This design was run with a modified .lib file in place of the original IHP SG13G2 PDK's. Gate delays, capacitances and power were changed (see the excerpt below), so these are not the results of the original IHP SG13G2. The PDK's .lef, .gds and wire RC files are unchanged.

[config.mk]
export PLATFORM = ihp-sg13g2
export DESIGN_NAME = serial_adder
export DESIGN_NICKNAME = d
export VERILOG_FILES = /design/src/rtl/serial_adder_pkg.sv /design/src/rtl/full_adder.sv /design/src/rtl/half_adder.sv /design/src/rtl/serial_adder.sv
export SDC_FILE = /design/constraint.sdc
export NUM_CORES = 1
export LEC_CHECK = 0
export ABC_CLOCK_PERIOD_IN_PS = 900
export BUFFER_PORTS_ARGS = -buffer_cell sg13g2_buf_2
export CORE_MARGIN = 20
export CORE_UTILIZATION = 55
export CTS_BUF_LIST = sg13g2_buf_4 sg13g2_buf_8
export DETAILED_ROUTE_END_ITERATION = 12
export GPL_TIMING_DRIVEN = 0
export LIB_FILES = /design/modified/sg13g2_stdcell_typ_1p20V_25C.lib
export MAX_ROUTING_LAYER = Metal4
export PLACE_DENSITY = 0.82
export SYNTH_ARGS = -nofsm -noshare
export SYNTH_HDL_FRONTEND = slang
export SYNTH_SLANG_ARGS = --single-unit
[constraint.sdc]
create_clock -name clk -period 0.9 [get_ports clk]
set_input_delay 0.18 -clock clk [delete_from_list [all_inputs] [get_ports clk]]
set_output_delay 0.18 -clock clk [all_outputs]
set_load 0.01 [all_outputs]
[src/rtl/serial_adder_pkg.sv]
// Shared types and limits for the bit-serial adder slice.
package serial_adder_pkg;

    localparam int unsigned WIDTH_MIN = 1;
    localparam int unsigned WIDTH_MAX = 32;

    typedef enum logic [1:0] {
        ST_IDLE = 2'd0,
        ST_RUN  = 2'd1,
        ST_DONE = 2'd2
    } state_t;

endpackage

[src/rtl/full_adder.sv]
// Combinational full adder built from two half adders and an OR of their carries.
module full_adder (
    input  logic a,
    input  logic b,
    input  logic ci,
    output logic s,
    output logic co
);

    logic s0;
    logic c0;
    logic c1;

    half_adder u_ha0 (.a(a),  .b(b),  .s(s0), .c(c0));
    half_adder u_ha1 (.a(s0), .b(ci), .s(s),  .c(c1));

    assign co = c0 | c1;

endmodule

[src/rtl/half_adder.sv]
// Half adder cell: s = a ^ b, c = a & b.
module half_adder (
    input  logic a,
    input  logic b,
    output logic s,
    output logic c
);

    assign s = a ^ b;
    assign c = a & b;

endmodule

[src/rtl/serial_adder.sv]
// Bit-serial WIDTH-bit adder: LSB first, one bit per cycle, one-cycle done pulse.
module serial_adder
    import serial_adder_pkg::*;
#(
    parameter int unsigned WIDTH = 8
) (
    input  logic             clk,
    input  logic             rst,
    input  logic             start,
    input  logic [WIDTH-1:0] a,
    input  logic [WIDTH-1:0] b,
    input  logic             cin,
    output logic             busy,
    output logic             done,
    output logic [WIDTH-1:0] sum,
    output logic             cout
);

    localparam int unsigned CNT_W = $clog2(WIDTH) + 1;

    state_t             state;
    state_t             next_state;
    logic [WIDTH-1:0]   a_sr;
    logic [WIDTH-1:0]   b_sr;
    logic               carry;
    logic [CNT_W-1:0]   cnt;
    logic               fa_s;
    logic               fa_c;
    logic               load;
    logic               step;
    logic               last;
    logic [WIDTH:0]     sum_ext;

    full_adder u_fa (
        .a  (a_sr[0]),
        .b  (b_sr[0]),
        .ci (carry),
        .s  (fa_s),
        .co (fa_c)
    );

    // New sum bit enters at the MSB; shifting the extended vector keeps WIDTH=1 legal.
    assign sum_ext = {fa_s, sum};

    always_ff @(posedge clk or posedge rst) begin
        if (rst) state <= ST_IDLE;
        else     state <= next_state;
    end

    always_comb begin
        next_state = state;
        load       = 1'b0;
        step       = 1'b0;
        last       = 1'b0;
        case (state)
            ST_IDLE: begin
                if (start) begin
                    load       = 1'b1;
                    next_state = ST_RUN;
                end
            end
            ST_RUN: begin
                step = 1'b1;
                if (cnt == CNT_W'(WIDTH - 1)) begin
                    last       = 1'b1;
                    next_state = ST_DONE;
                end
            end
            ST_DONE: next_state = ST_IDLE;
            default: next_state = ST_IDLE;
        endcase
    end

    // Datapath and registered status outputs.
    always_ff @(posedge clk or posedge rst) begin
        if (rst) begin
            a_sr  <= '0;
            b_sr  <= '0;
            carry <= 1'b0;
            cnt   <= '0;
            sum   <= '0;
            cout  <= 1'b0;
            busy  <= 1'b0;
            done  <= 1'b0;
        end else begin
            busy <= (next_state != ST_IDLE);
            done <= (next_state == ST_DONE);
            if (load) begin
                a_sr  <= a;
                b_sr  <= b;
                carry <= cin;
                cnt   <= '0;
                sum   <= '0;
            end else if (step) begin
                a_sr  <= a_sr >> 1;
                b_sr  <= b_sr >> 1;
                carry <= fa_c;
                cnt   <= cnt + CNT_W'(1);
                sum   <= sum_ext[WIDTH:1];
                if (last) cout <= fa_c;
            end
        end
    end

endmodule

[ihp-sg13g2_excerpts/config.mk]
# Some lines of ihp-sg13g2/config.mk
# A value set with ?= is a default, which the design's own settings replace.
export DONT_USE_CELLS += \
sg13g2_lgcp_1 \
sg13g2_sighold \
sg13g2_slgcp_1 \
sg13g2_dfrbp_2
export IO_PLACER_V ?= Metal2
export IO_PLACER_H ?= Metal3
export CORE_MARGIN ?= 17.5
export PLACE_DENSITY ?= 0.65
export MIN_ROUTING_LAYER    ?= Metal2
export MAX_ROUTING_LAYER    ?= Metal5
[ihp-sg13g2_excerpts/tech.lef]
# Some lines of ihp-sg13g2/lef/sg13g2_tech.lef
LAYER Metal1
  TYPE ROUTING ;
  DIRECTION HORIZONTAL ;
  PITCH 0.42 ;
  WIDTH 0.16 ;
END Metal1
LAYER Metal2
  TYPE ROUTING ;
  DIRECTION VERTICAL ;
  PITCH 0.48 ;
  WIDTH 0.20 ;
END Metal2
LAYER Metal3
  TYPE ROUTING ;
  DIRECTION HORIZONTAL ;
  PITCH 0.42 ;
  WIDTH 0.20 ;
END Metal3
LAYER Metal4
  TYPE ROUTING ;
  DIRECTION VERTICAL ;
  PITCH 0.48 ;
  WIDTH 0.20 ;
END Metal4
LAYER Metal5
  TYPE ROUTING ;
  DIRECTION HORIZONTAL ;
  PITCH 0.42 ;
  WIDTH 0.20 ;
END Metal5
# Some lines of ihp-sg13g2/lef/sg13g2_stdcell.lef
SITE CoreSite
  CLASS CORE ;
  SIZE 0.48 BY 3.78 ;
END CoreSite
[ihp-sg13g2_excerpts/setRC.tcl]
# Some lines of ihp-sg13g2/setRC.tcl
# Resistance in kohm and capacitance in pF, per um of wire. Final timing uses extracted values instead.
set_layer_rc -layer Metal2 -resistance 2.53519E-03 -capacitance 1.69121E-04
set_layer_rc -layer Metal3 -resistance 1.54329E-03 -capacitance 1.82832E-04
set_layer_rc -layer Metal4 -resistance 6.31424E-04 -capacitance 1.66454E-04
set_layer_rc -layer Metal5 -resistance 6.84051E-04 -capacitance 8.57431E-05
set_wire_rc -signal -resistance 2.07259E-03 -capacitance 1.73072E-04
set_wire_rc -clock -resistance 2.48603E-03 -capacitance 1.44812E-04
[ihp-sg13g2_excerpts/modified/cells.lib]
/* Modified .lib (not the original IHP SG13G2 values) */
/* An excerpt, not the whole library; the values are the modified ones that the flow read. Cells:
   for some kinds of gate, the type with the most instances after synthesis (run 1). It also covers
   part of the worst setup path after layout (run 1). Delay tables are given for some arcs of that
   path, cut to the rows and columns near its slews and loads. Of an arc's conditions, only those
   that set its delay on the path are kept. The other tables are samples, cut to their first index
   points. Other cells, attributes and tables are omitted. */
/* /design/modified/sg13g2_stdcell_typ_1p20V_25C.lib (modified) */
library (sg13g2_stdcell_typ_1p20V_25C) {
  delay_model : table_lookup;
  capacitive_load_unit (1,pf);
  leakage_power_unit : "1pW";
  time_unit : "1ns";
  voltage_unit : "1V";
  nom_voltage : 1.2;
  power_lut_template (POWER_7x7ds1) {
    variable_1 : input_transition_time;
    variable_2 : total_output_net_capacitance;
  }
  lu_table_template (TIMING_DELAY_7x7ds1) {
    variable_1 : input_net_transition;
    variable_2 : total_output_net_capacitance;
  }
  power_lut_template (passive_POWER_7x1ds1) {
    variable_1 : input_transition_time;
  }
  cell (sg13g2_a22oi_1) {
    area : 10.8486;
    cell_leakage_power : 163.861;
    pin (Y) {
      direction : "output";
      function : "!((A1*A2)+(B1*B2))";
      timing () {
        related_pin : "A1";
        timing_sense : negative_unate;
        timing_type : combinational;
        cell_rise (TIMING_DELAY_7x7ds1) {
          index_1 ("0.0186, 0.0966, 0.174");
          index_2 ("0.001, 0.0234");
          values ( \
            "0.0486678, 0.166995", \
            "0.0738252, 0.19697", \
            "0.0887855, 0.221921" \
          );
        }
      }
      internal_power () {
        related_pin : "B2";
        rise_power (POWER_7x7ds1) {
          index_1 ("0.0186, 0.0966, 0.174");
          index_2 ("0.001, 0.0234, 0.039");
          values ( \
            "0.00211273, 0.00231223, 0.0023026", \
            "0.00189653, 0.00212761, 0.00217694", \
            "0.00193931, 0.00211177, 0.0021048" \
          );
        }
      }
    }
    pin (A1) {
      direction : "input";
      capacitance : 0.00363122;
    }
    pin (A2) {
      direction : "input";
      capacitance : 0.00362196;
    }
    pin (B1) {
      direction : "input";
      capacitance : 0.00355431;
    }
    pin (B2) {
      direction : "input";
      capacitance : 0.00352801;
    }
  }
  cell (sg13g2_and3_1) {
    area : 12.7008;
    cell_leakage_power : 121.729;
    pin (X) {
      direction : "output";
      function : "(A*B*C)";
      timing () {
        related_pin : "A";
        timing_sense : positive_unate;
        timing_type : combinational;
        cell_rise (TIMING_DELAY_7x7ds1) {
          index_1 ("0.0186, 0.0966");
          index_2 ("0.001, 0.0234, 0.039");
          values ( \
            "0.0970924, 0.178749, 0.226229", \
            "0.131436, 0.213643, 0.261435" \
          );
        }
      }
    }
    pin (A) {
      direction : "input";
      capacitance : 0.00245965;
    }
    pin (B) {
      direction : "input";
      capacitance : 0.00243898;
    }
    pin (C) {
      direction : "input";
      capacitance : 0.00244681;
    }
  }
  cell (sg13g2_buf_1) {
    area : 7.2576;
    cell_leakage_power : 159.96;
    pin (X) {
      direction : "output";
      function : "A";
    }
    pin (A) {
      direction : "input";
      capacitance : 0.002535;
    }
  }
  cell (sg13g2_buf_4) {
    area : 14.5152;
    pin (X) {
      direction : "output";
      function : "A";
      timing () {
        related_pin : "A";
        timing_sense : positive_unate;
        timing_type : combinational;
        cell_rise (TIMING_DELAY_7x7ds1) {
          index_1 ("0.0186, 0.0966");
          index_2 ("0.001, 0.0936");
          values ( \
            "0.0396831, 0.0820243", \
            "0.0630347, 0.106038" \
          );
        }
        cell_fall (TIMING_DELAY_7x7ds1) {
          index_1 ("0.0186, 0.0966");
          index_2 ("0.001, 0.0936");
          values ( \
            "0.034969, 0.0709218", \
            "0.0559133, 0.0924308" \
          );
        }
      }
    }
    pin (A) {
      direction : "input";
      capacitance : 0.00414641;
    }
  }
  cell (sg13g2_dfrbpq_1) {
    area : 48.9888;
    cell_leakage_power : 454.359;
    pin (Q) {
      direction : "output";
      function : "IQ";
      timing () {
        related_pin : "CLK";
        timing_sense : non_unate;
        timing_type : rising_edge;
        cell_fall (TIMING_DELAY_7x7ds1) {
          index_1 ("0.0186, 0.0966");
          index_2 ("0.001, 0.0234");
          values ( \
            "0.148114, 0.200753", \
            "0.184218, 0.236979" \
          );
        }
      }
    }
    pin (CLK) {
      direction : "input";
      capacitance : 0.00254811;
      internal_power () {
        rise_power (passive_POWER_7x1ds1) {
          index_1 ("0.0186, 0.0966, 0.174");
          values ( \
            "0.0128143, 0.0123662, 0.0123968" \
          );
        }
      }
    }
    pin (D) {
      direction : "input";
      capacitance : 0.00130605;
    }
    pin (RESET_B) {
      direction : "input";
      capacitance : 0.00467973;
    }
    ff (IQ,IQN) {
      clear : "RESET_B'";
      clocked_on : "CLK";
      next_state : "D";
    }
  }
  cell (sg13g2_inv_1) {
    area : 5.4432;
    cell_leakage_power : 48.5125;
    pin (Y) {
      direction : "output";
      function : "!(A)";
      timing () {
        related_pin : "A";
        timing_sense : negative_unate;
        timing_type : combinational;
        cell_rise (TIMING_DELAY_7x7ds1) {
          index_1 ("0.0186, 0.0966, 0.174");
          index_2 ("0.001, 0.0234, 0.039");
          values ( \
            "0.0125445, 0.0517871, 0.0781636", \
            "0.0242984, 0.0777012, 0.105129", \
            "0.0301702, 0.0982283, 0.128855" \
          );
        }
      }
    }
    pin (A) {
      direction : "input";
      capacitance : 0.00272408;
    }
  }
  cell (sg13g2_mux2_1) {
    area : 18.144;
    cell_leakage_power : 184.754;
    pin (X) {
      direction : "output";
      function : "(!S*A0)+(S*A1)";
      timing () {
        related_pin : "A0";
        timing_sense : positive_unate;
        timing_type : combinational;
        cell_rise (TIMING_DELAY_7x7ds1) {
          index_1 ("0.0186, 0.0966");
          index_2 ("0.001, 0.0234, 0.039");
          values ( \
            "0.0614324, 0.116346, 0.150862", \
            "0.0890472, 0.144219, 0.178811" \
          );
        }
      }
    }
    pin (A0) {
      direction : "input";
      capacitance : 0.00372594;
    }
    pin (A1) {
      direction : "input";
      capacitance : 0.00386538;
    }
    pin (S) {
      direction : "input";
      capacitance : 0.00676742;
    }
  }
  cell (sg13g2_nand2_1) {
    area : 7.2576;
    cell_leakage_power : 108.057;
    pin (Y) {
      direction : "output";
      function : "!(A*B)";
      timing () {
        related_pin : "B";
        timing_sense : negative_unate;
        timing_type : combinational;
        cell_fall (TIMING_DELAY_7x7ds1) {
          index_1 ("0.0186, 0.0966");
          index_2 ("0.001, 0.0234");
          values ( \
            "0.0199847, 0.0730598", \
            "0.0340258, 0.0940842" \
          );
        }
      }
    }
    pin (A) {
      direction : "input";
      capacitance : 0.00383829;
    }
    pin (B) {
      direction : "input";
      capacitance : 0.0039609;
    }
  }
  cell (sg13g2_nor2_2) {
    area : 10.8864;
    pin (Y) {
      direction : "output";
      function : "!(A+B)";
      timing () {
        related_pin : "B";
        timing_sense : negative_unate;
        timing_type : combinational;
        cell_rise (TIMING_DELAY_7x7ds1) {
          index_1 ("0.0186, 0.0966");
          index_2 ("0.001, 0.0234, 0.039");
          values ( \
            "0.0338564, 0.108256, 0.158023", \
            "0.0562275, 0.145234, 0.196118" \
          );
        }
      }
    }
    pin (A) {
      direction : "input";
      capacitance : 0.00673185;
    }
    pin (B) {
      direction : "input";
      capacitance : 0.00650101;
    }
  }
  cell (sg13g2_nor2b_1) {
    area : 9.072;
    cell_leakage_power : 158.915;
    pin (Y) {
      direction : "output";
      function : "!(A+!B_N)";
    }
    pin (A) {
      direction : "input";
      capacitance : 0.00339124;
    }
    pin (B_N) {
      direction : "input";
      capacitance : 0.00262848;
    }
  }
  cell (sg13g2_o21ai_1) {
    area : 9.072;
    cell_leakage_power : 92.4472;
    pin (Y) {
      direction : "output";
      function : "!((A1+A2)*B1)";
      timing () {
        related_pin : "B1";
        timing_sense : negative_unate;
        timing_type : combinational;
        when : "(!A1 * A2)";
        cell_rise (TIMING_DELAY_7x7ds1) {
          index_1 ("0.0186, 0.0966, 0.174");
          index_2 ("0.001, 0.0234");
          values ( \
            "0.0272598, 0.108018", \
            "0.0519917, 0.153146", \
            "0.0650128, 0.190788" \
          );
        }
      }
      internal_power () {
        related_pin : "B1";
        rise_power (POWER_7x7ds1) {
          index_1 ("0.0186, 0.0966");
          index_2 ("0.001, 0.0234, 0.039");
          values ( \
            "0.00136365, 0.00177718, 0.00177104", \
            "0.00124016, 0.00158713, 0.0016185" \
          );
        }
      }
    }
    pin (A1) {
      direction : "input";
      capacitance : 0.00404586;
    }
    pin (A2) {
      direction : "input";
      capacitance : 0.00400872;
    }
    pin (B1) {
      direction : "input";
      capacitance : 0.00385156;
    }
  }
  cell (sg13g2_or2_1) {
    area : 9.072;
    cell_leakage_power : 120.64;
    pin (X) {
      direction : "output";
      function : "(A+B)";
      timing () {
        related_pin : "B";
        timing_sense : positive_unate;
        timing_type : combinational;
        cell_rise (TIMING_DELAY_7x7ds1) {
          index_1 ("0.0186, 0.0966, 0.174");
          index_2 ("0.001, 0.0234");
          values ( \
            "0.0344459, 0.0777586", \
            "0.0570006, 0.100773", \
            "0.0711434, 0.115472" \
          );
        }
      }
    }
    pin (A) {
      direction : "input";
      capacitance : 0.002765;
    }
    pin (B) {
      direction : "input";
      capacitance : 0.00257277;
    }
  }
  cell (sg13g2_xnor2_1) {
    area : 14.5152;
    cell_leakage_power : 169.447;
    pin (Y) {
      direction : "output";
      function : "!(A^B)";
      timing () {
        related_pin : "A";
        timing_sense : non_unate;
        timing_type : combinational;
        cell_rise (TIMING_DELAY_7x7ds1) {
          index_1 ("0.0186, 0.0966, 0.174");
          index_2 ("0.001, 0.0234");
          values ( \
            "0.0315497, 0.108121", \
            "0.0475239, 0.126778", \
            "0.0574474, 0.142893" \
          );
        }
      }
    }
    pin (A) {
      direction : "input";
      capacitance : 0.00522826;
    }
    pin (B) {
      direction : "input";
      capacitance : 0.00473213;
    }
  }
}
(results with the modified .lib)
# Cells and area after synthesis (run 1), for the excerpt's cell types
# cell n area_um2
set synth_cells_by_type {}
lappend synth_cells_by_type {dfrbpq_1 33 1616.6}
lappend synth_cells_by_type {a22oi_1 26 282.1}
lappend synth_cells_by_type {o21ai_1 21 190.5}
lappend synth_cells_by_type {nand2_1 16 116.1}
lappend synth_cells_by_type {inv_1 13 70.8}
lappend synth_cells_by_type {buf_1 5 36.3}
lappend synth_cells_by_type {nor2b_1 3 27.2}
lappend synth_cells_by_type {buf_4 2 29.0}
lappend synth_cells_by_type {xnor2_1 2 29.0}
lappend synth_cells_by_type {mux2_1 1 18.1}
lappend synth_cells_by_type {and3_1 1 12.7}
lappend synth_cells_by_type {or2_1 1 9.1}
lappend synth_cells_by_type {{types not in the excerpt (8)} 16 154.2}
lappend synth_cells_by_type {total 140 2591.8}

# Slew, load and delay along the final worst setup path (run 1)
# Extracted parasitics: loads include the wires, and delays are computed at the effective capacitance, not at the whole load.
dict set report layout_path_start {
  path_kind {register to register}
  launch_clk_at_ns 0.1144
}
# cell pins edge_in_out input_wire_delay_ns in_slew_ns fanout output_load_pF arc_delay_ns
set layout_path_arcs {}
lappend layout_path_arcs {dfrbpq_1 CLK->Q rise->fall 0.0000 0.0207 2 0.0082 0.1659}
lappend layout_path_arcs {buf_4 A->X fall->fall 0.0001 0.0327 3 0.0207 0.0463}
lappend layout_path_arcs {buf_4 A->X fall->fall 0.0002 0.0169 8 0.0460 0.0515}
lappend layout_path_arcs {nor2_2 B->Y fall->rise 0.0004 0.0272 1 0.0032 0.0439}
lappend layout_path_arcs {or2_1 B->X rise->rise 0.0000 0.0356 1 0.0037 0.0446}
lappend layout_path_arcs {buf_1 A->X rise->rise 0.0000 0.0172 3 0.0135 0.0479}
lappend layout_path_arcs {buf_4 A->X rise->rise 0.0001 0.0352 3 0.0204 0.0534}
lappend layout_path_arcs {buf_4 A->X rise->rise 0.0003 0.0207 8 0.0483 0.0615}
lappend layout_path_arcs {buf_2 A->X rise->rise 0.0009 0.0351 3 0.0256 0.0568}
lappend layout_path_arcs {buf_8 A->X rise->rise 0.0002 0.0346 8 0.0477 0.0455}
lappend layout_path_arcs {nand2_1 B->Y rise->fall 0.0009 0.0204 1 0.0071 0.0348}
lappend layout_path_arcs {o21ai_1 B1->Y fall->rise 0.0001 0.0320 1 0.0061 0.0507}
dict set report layout_capture {
  arrival_ns 0.8208
  required_time_ns 0.8802
  slack_ns 0.0594
}

(results with the modified .lib)
==> results of run 1 <==
cells by family after synthesis:
kind of cell / share of synthesized area, %
xor+xnor: 1.12
simple gates: 9.59
buf+inv: 6.30
mux: 0.700
flops: 62.4
compound gates: 19.9
power by group:
| part | total, mW | switching [mW] | internal (mW) |
|---|---|---|---|
| logic | 1.51 | 0.825 | 0.686 |
| clock network | 0.833 | 0.350 | 0.483 |
| registers | 3.52 | 0.286 | 3.23 |
| total | 5.86 | 1.46 | 4.40 |
flip-flops by register name (all words and copies together) (netlist names):
signal and flops:
a_sr 8, state 1, cnt 4, sum 8, cout 1, carry 1
b_sr 8, busy 1, done 1
layout make-up:
type / count / area (µm²)
fillers: 202 / 1190
multi-input cells: 84 / 816
clock inverters: 7 / 38.1
plain buffers: 10 / 94.3
repair buffers: 45 / 419
flip-flops and latches: 33 / 1620
clock buffers: 9 / 131
inverters: 13 / 70.8
worst paths after layout:
kind | end | depth (start not counted)
min reg2reg | a_sr[5] | 2
min in group asynchronous | cnt[1] | 3
max | a_sr[3] | 11
min | b_sr[7] | 3
max in group asynchronous | sum[6] | 5
max reg2reg | a_sr[3] | 11
tightest hold or removal path: cells and delay by family:
kind                   cells  cell delay [ns]
buffers and inverters      2             0.05
AOI/OAI and AO/OA          1             0.05
cells in the mapped netlist (3+ instances only):
cell,number
inv_1,13
buf_2,3
nor2b_1,3
nor2_1,3
nand2_1,16
dfrbpq_1,33
a22oi_1,26
buf_1,5
o21ai_1,21
layout by cell type (no fill, tap or decap), types with 3 or more instances in the layout:
cell type / count
inv_1: 20
buf_1: 15
a22oi_1: 26
dfrbpq_1: 32
o21ai_1: 21
buf_2: 34
buf_4: 14
nand2_1: 16
nor2b_1: 3
per-stage QoR:
stage               setup TNS [ns]  hold slack, ns  total power [mW]  worst slack (ns)
global route             -0.000259           0.198              6.15         -0.000259
floorplan                        0           0.245              4.34             0.188
finish                           0           0.199              5.86            0.0594
detailed placement          -0.819           0.258              4.92            -0.128
global placement                 0           0.252              4.73            0.0750
CTS                              0           0.198              5.81            0.0117
timing repair:
action,CTS,global route
setup endpoints to repair,9,8
gates resized for setup,6,6
setup buffers,1,0
pin swaps,0,0
per-layer routing:
layer / routed length [µm] / up-vias / track usage, %
Metal5: 0 / - / -
Metal4: 343 / 0 / 0.322
Metal3: 2110 / 56 / 9.26
Metal2: 2810 / 566 / 16.7
Metal1: - / 634 / -
==> impl_metrics.json, run 1 <==
{
  "status": "finished clean",
  "core_um2": 4380,
  "fin_area_um2": 3190,
  "ys.flop_type": "dfrbpq_1",
  "maxSlewViolCount": 0,
  "wl_per_cell_um": 26.2,
  "syn_area_um2": 2590,
  "synth.distinct_cells": 20,
  "fin_util_pct": 72.8,
  "vdd_ir_drop_max_mv": 12.7,
  "grt_pass1_wl_mm": 8.16,
  "cts_root_buf": "buf_4",
  "cp-start-kind": "register",
  "vias": 1256,
  "drt_iter0_markers": 87,
  "synth_top_area_share_pct": 62.4,
  "htreeDepth": 3,
  "dp.cells": 184,
  "fin_skew_ns": 0.00150,
  "ys_warn_count": 1,
  "max_cap_viol_count": 0,
  "syn_nets": 160,
  "yosys.area.top_type": "dfrbpq_1",
  "drive_gt1_share_pct": 26.4,
  "hp-start": "b[7]",
  "slew_headroom_pct": 93.4,
  "wl_mm": 5.26,
  "worstSetupPathType": "reg -> reg",
  "overflow": 0,
  "synth.avg_cell_area_um2": 18.5,
  "fin_crit_sh_pct": 93.4,
  "clock_sinks": 33,
  "syn_inst": 140,
  "synthToLayoutAreaGrowth_pct": 23.0,
  "slowest_delay_ns": 0.17,
  "die-area_um2": 11800,
  "required_ns": 0.88,
  "fin_nets": 216,
  "p_per_area_nw_per_um2": 1840,
  "leakage_nw": 119,
  "cpMostUsedCell": "buf_4",
  "n_antenna_cell": 0,
  "via_per_inst": 6.25,
  "grt_max_degree": 9,
  "fmax_mhz": 1190,
  "r2r_start": "state[0]",
  "drc": 0,
  "crit_arrival_ns": 0.82,
  "yosysSeqAreaShare_pct": 62.4,
  "end_kind": "register",
  "cp_top_family": "buffers and inverters",
  "drt_pass1_iterations": 4,
  "numCtsBuffers": 9,
  "gp_congestion": 0.625,
  "final_antenna_net_count": 0,
  "clk_pin_slew_ns": 0.02,
  "hold_class": "in -> reg",
  "yosys_register_bits": 33,
  "ioPinCount": 31,
  "antenna_found_initial": 0,
  "cts_tree": "done",
  "grt_util_all_layers_pct": 8.81,
  "holdBufCountCts": 0,
  "min_period_ns": 0.841,
  "hpwlAfterDp_mm": 3.91,
  "crit_slowest_cell": "dfrbpq_1",
  "path_buf_inv": 7,
  "crit_start": "state[0]",
  "drv_fanout": 0,
  "finalHoldViolations": 0,
  "initial_core_util_pct": 59.2,
  "place_area_um2": 2970,
  "stdcell_count": 201,
  "finalSetupViolations": 0,
  "r2r_slack_ns": 0.06,
  "worstPathMaxFanout": 8,
  "taps": 0,
  "die_h_um": 109,
  "clock_latency_ns": 0.12,
  "dieWidth_um": 109,
  "rows": 17,
  "path_cells": "buf_4 > buf_4 > nor2_2 > or2_1 > buf_1 > buf_4 > buf_4 > buf_2 > buf_8 > nand2_1 > o21ai_1",
  "synth_area_leaders": "dfrbpq_1 (62%), a22oi_1 (11%), o21ai_1 (7.4%)",
  "io_buffers": 30,
  "worstMarginPinSlew_ns": 0.165,
  "max-clock-path-buffers": 2,
  "grt_pass1_vias": 1333
}
Power figures use the tool's default switching activity.
==> run 2: changes to the inputs <==
Settings changed: ABC_CLOCK_PERIOD_IN_PS 900 to 1010, CORE_UTILIZATION 55 to 59, PLACE_DENSITY 0.82 to 0.87.
Clock period 0.9 ns to 1.01 ns, I/O delays scaled along.
(results with the modified .lib)
==> run 2 against run 1 <==
Via count up 1.0%. Setup slack better by 0.023 ns. Combinational power down 13%. Largest power group unchanged.
==> impl_metrics.json, run 2 (synthesis gave the netlist of run 1 again) <==
{
  "die_h_um": 106,
  "clkPwrFrac_pct": 14.2,
  "worstMarginPinSlew_ns": 0.170,
  "drt_pass1_iterations": 4,
  "dieWidth_um": 106,
  "top_layer": "Metal4",
  "grt_pass1_vias": 1298,
  "max-clock-path-buffers": 2,
  "finalHoldViolations": 0,
  "final_antenna_net_count": 0,
  "fmax_mhz": 1080,
  "top_regs": "a_sr: 8 flops, b_sr: 8 flops, sum: 8 flops",
  "htreeDepth": 3,
  "n_antenna_cell": 0,
  "hold_depth": 3,
  "initial_core_util_pct": 65.2,
  "wl_mm": 5.31,
  "synthToLayoutAreaGrowth_pct": 22.1,
  "hold_class": "in -> reg",
  "end_kind": "register",
  "max_cap_viol_count": 0,
  "holdPathEnd": "b_sr[7]",
  "die-area_um2": 11300,
  "clk_pin_slew_ns": 0.02,
  "worstSetupPathType": "reg -> reg",
  "worst_slack_ns": 0.0819,
  "r2r_slack_ns": 0.08,
  "leakage_nw": 85.1,
  "fin_tns_setup_ns": 0,
  "holdBufCountCts": 0,
  "grt_util_all_layers_pct": 9.75,
  "vias": 1269,
  "io_buffers": 30,
  "worstPathMaxFanout": 8,
  "taps": 0,
  "p_per_area_nw_per_um2": 1640,
  "fin_nets": 218,
  "cts_tree": "done",
  "drv_fanout": 0,
  "hpwlAfterDp_mm": 3.96,
  "grt_pass1_wl_mm": 8.24,
  "numCtsBuffers": 9,
  "fin_skew_ns": 0.00142,
  "drc": 0,
  "reg2reg_depth": 11,
  "overflow": 0,
  "rsz0062_at_grt": "no",
  "grt_max_degree": 9,
  "via_per_inst": 6.25,
  "place_ws_ns": 0.00285,
  "p_int_mw": 3.88,
  "antenna_found_initial": 0,
  "total_power_mw": 5.18,
  "r2r-end": "a_sr[4]",
  "min_period_ns": 0.928,
  "slew_headroom_pct": 93.2,
  "core_um2": 3980,
  "status": "finished clean",
  "cp-start-kind": "register",
  "metal3WireLength_mm": 2.09,
  "r2r_start": "state[0]",
  "wl_per_cell_um": 26.1,
  "hp-start": "b[7]",
  "clock_sinks": 33,
  "ioPinCount": 31,
  "seqPwrFrac_pct": 60.6,
  "mostFrequentLayoutCells": "buf_2 (38), dfrbpq_1 (33), a22oi_1 (26)",
  "metal2Wirelength_mm": 2.83,
  "gp_congestion": 0.650,
  "swShare_pct": 25.1,
  "switchingPower_mw": 1.30,
  "maxSlewViolCount": 0,
  "drive_gt1_share_pct": 25.1,
  "vdd_ir_drop_max_mv": 10.1,
  "fin_crit_sh_pct": 91.9,
  "clock_latency_ns": 0.11,
  "finalSetupViolations": 0,
  "crit_arrival_ns": 0.91,
  "pwr-share-comb_pct": 25.3,
  "final_common_cell": "buf_2",
  "drt_iter0_markers": 136,
  "cts_root_buf": "buf_4",
  "rows": 16,
  "routed-wl-metal4_um": 385,
  "required_ns": 0.99
}
==> run 2: area by class of cell <==
class / instances / area [µm²]
buffer: 10 / 92.5
clock buffer: 9 / 131
clock inverter: 7 / 38.1
fill: 167 / 811
inverter: 13 / 70.8
multi-input combinational: 84 / 813
sequential: 33 / 1620
timing repair buffer: 47 / 405
==> run 2: worst max path at each step <==
| stage | start | to | slack, ns | cells past startpoint |
|---|---|---|---|---|
| floorplan | cnt[0] | cout | 0.30 | 4 |
| global placement | rst | cout | 0.17 | 2 |
| detailed placement | state[0] | a_sr[4] | 0.003 | 11 |
| CTS | state[0] | a_sr[0] | 0.02 | 11 |
| global route | state[0] | a_sr[4] | 0.02 | 11 |
| finish | state[0] | a_sr[4] | 0.08 | 11 |
==> run 2: critical path, stage by stage, from the launching register on <==
cell      delay, ns
dfrbpq_1       0.17
buf_4          0.05
buf_2          0.06
nor2_1         0.06
or2_1          0.06
buf_1          0.05
buf_4          0.05
buf_2          0.08
buf_2          0.06
buf_2          0.07
nand2_1        0.04
o21ai_1        0.05
==> run 2: stage by stage <==
stage	utilization, %	hold WS [ns]	area [µm²]	instances
global placement	72.0	0.252	2860	170
CTS	78.9	0.213	3140	200
detailed placement	74.6	0.258	2970	184
finish	79.6	0.217	3170	203
floorplan	-	0.245	2590	140
global route	79.6	0.219	3170	203
==> run 2: timing repair <==
| item | CTS | global route |
|---|---|---|
| endpoints found under the hold margin | 0 | 0 |
| setup buffers | 0 | 3 |
| setup endpoints to repair | 6 | 8 |
| gates resized for setup | 1 | 3 |
==> run 2: power groups by stage <==
stage	Sequential (mW)	Combinational, mW	Clock, mW
2_1_floorplan	3.11	0.758	0
3_3_place_gp	3.11	1.09	0
3_5_place_dp	3.14	1.24	0
4_1_cts	3.14	1.28	0.744
5_1_grt	3.18	1.45	0.801
6_report	3.14	1.31	0.733
==> run 2: routing by layer <==
metal,vias to the layer above,GRT usage [%]
Metal1,631,-
Metal5,-,-
Metal2,570,18.7
Metal4,0,0.264
Metal3,68,10.1
==> run 3: changes to the inputs <==
Settings changed: RECOVER_POWER set to 50.
(results with the modified .lib)
==> run 3 against run 2 <==
Register-to-register slack is essentially flat. Clock power about the same. Sequential cell count is the same. Cell area is 0.29% lower. Total power fell by 0.40%. Utilization shrank 0.23 points. Die area is the same. Via count is 0.39% lower. Cell count did not move. Critical endpoint unchanged. Sequential power hardly changed. Routed wire length fell by 0.15%. Clock skew decreased by 0.00051 ns.
==> impl_metrics.json, run 3 (synthesis gave the netlist of run 1 again) <==
{
  "worstMarginPinSlew_ns": 0.168,
  "rsz0062_at_grt": "no",
  "timing.hold.ws_ns": 0.217,
  "fin_tns_setup_ns": 0,
  "via_per_inst": 6.23,
  "holdBufCountCts": 0,
  "drive_gt1_share_pct": 22.7,
  "synthToLayoutAreaGrowth_pct": 21.8,
  "wl_per_cell_um": 26.1,
  "die_h_um": 106,
  "fin_nets": 218,
  "grt_util_all_layers_pct": 9.75,
  "fin_crit_sh_pct": 91.7,
  "rows": 16,
  "fin_skew_ns": 0.000912,
  "cp-start-kind": "register",
  "max_cap_viol_count": 0,
  "end_kind": "register",
  "dieWidth_um": 106,
  "cts_tree": "done",
  "required_ns": 0.99,
  "slew_headroom_pct": 93.3,
  "crit_arrival_ns": 0.90,
  "fmax_mhz": 1080,
  "worstSetupPathType": "reg -> reg",
  "ioPinCount": 31,
  "path_cells": "buf_4 > buf_2 > nor2_1 > or2_1 > buf_1 > buf_4 > buf_2 > buf_2 > buf_2 > nand2_1 > o21ai_1",
  "n_antenna_cell": 0,
  "numCtsBuffers": 9,
  "max-clock-path-buffers": 2,
  "antenna_found_initial": 0,
  "grt_pass1_vias": 1298,
  "finalSetupViolations": 0,
  "grt_pass1_wl_mm": 8.24,
  "overflow": 0,
  "drt_iter0_markers": 132,
  "grt_max_degree": 9,
  "clock_sinks": 33,
  "drv_fanout": 0,
  "htreeDepth": 3,
  "place_area_um2": 2970,
  "finalHoldViolations": 0,
  "clock_latency_ns": 0.11,
  "top_regs": "a_sr: 8 flops, b_sr: 8 flops, sum: 8 flops",
  "mostFrequentLayoutCells": "buf_2 (33), dfrbpq_1 (33), a22oi_1 (26)",
  "fin_area_um2": 3160,
  "core_um2": 3980,
  "taps": 0,
  "drt_pass1_iterations": 4,
  "vias": 1264,
  "vdd_ir_drop_max_mv": 10.1,
  "cts_root_buf": "buf_4",
  "worstPathMaxFanout": 8,
  "clk_pin_slew_ns": 0.02,
  "hpwlAfterDp_mm": 3.96,
  "maxSlewViolCount": 0,
  "slowest_delay_ns": 0.17,
  "leakage_nw": 84.6,
  "status": "finished clean",
  "gp_congestion": 0.650,
  "cpMostUsedCell": "buf_2",
  "hold_class": "in -> reg",
  "fillers": 169,
  "final_antenna_net_count": 0,
  "wl_mm": 5.30,
  "drc": 0,
  "initial_core_util_pct": 65.2,
  "min_period_ns": 0.926,
  "crit_slowest_cell": "dfrbpq_1",
  "die-area_um2": 11300,
  "io_buffers": 30,
  "p_per_area_nw_per_um2": 1630
}
-- run 3: changes by cell type in the layout (fill, tap and decap cells not counted) --
cell / change
buf_2: -5
buf_1: +5
-- run 3: critical path, delay by kind of cell (launching register included) --
kind / cells / cell delay, ns
buf+inv: 7 / 0.42
flops: 1 / 0.17
simple gates: 3 / 0.16
compound gates: 1 / 0.05
-- run 3: metal layers --
layer / global-route usage [%] / vias up / part of all wire [%] / wire length [µm]
Metal4: 0.264 / 0 / 7.2 / 379
Metal2: 18.7 / 571 / 53 / 2820
Metal1: - / 631 / - / -
Metal5: - / - / 0 / 0
Metal3: 10.1 / 62 / 40 / 2100
-- run 3: final timing paths --
check	start	endpoint	cells past startpoint	slack, ns
hold / removal	b[7]	b_sr[7]	3	0.22
min in group asynchronous	rst	b_sr[4]	3	0.31
setup / recovery	state[0]	a_sr[4]	11	0.08
hold reg to reg	a_sr[5]	a_sr[5]	2	0.27
setup reg to reg	state[0]	a_sr[4]	11	0.08
max in group asynchronous	rst	b_sr[5]	4	0.55
-- run 3: timing repair --
action | CTS | global route
setup endpoints to repair | 6 | 8
setup buffers | 0 | 3
gates resized for setup | 1 | 3
-- run 3: per-stage QoR --
step / worst slack (ns) / util, % / power [mW] / std cells
after floorplan: 0.298 / - / 3.87 / 140
after global placement: 0.168 / 72.0 / 4.20 / 170
after detailed placement: 0.00285 / 74.6 / 4.38 / 184
after CTS: 0.0187 / 78.9 / 5.16 / 200
after global routing: 0.0230 / 79.4 / 5.41 / 203
final: 0.0842 / 79.4 / 5.16 / 203
-- run 3: final cells by class --
cell class              count  area, µm²  area share [%]
repair buffers             47        396            12.5
multi-input cells          84        813            25.7
flip-flops and latches     33       1620            51.2
clock buffers               9        131            4.14
plain buffers              10       92.5            2.93
clock inverters             7       38.1            1.21
inverters                  13       70.8            2.24
-- run 3: power by group --
part	internal, mW	switching, mW
clock	0.430	0.301
sequential	2.88	0.259
combinational	0.556	0.735
total	3.87	1.30
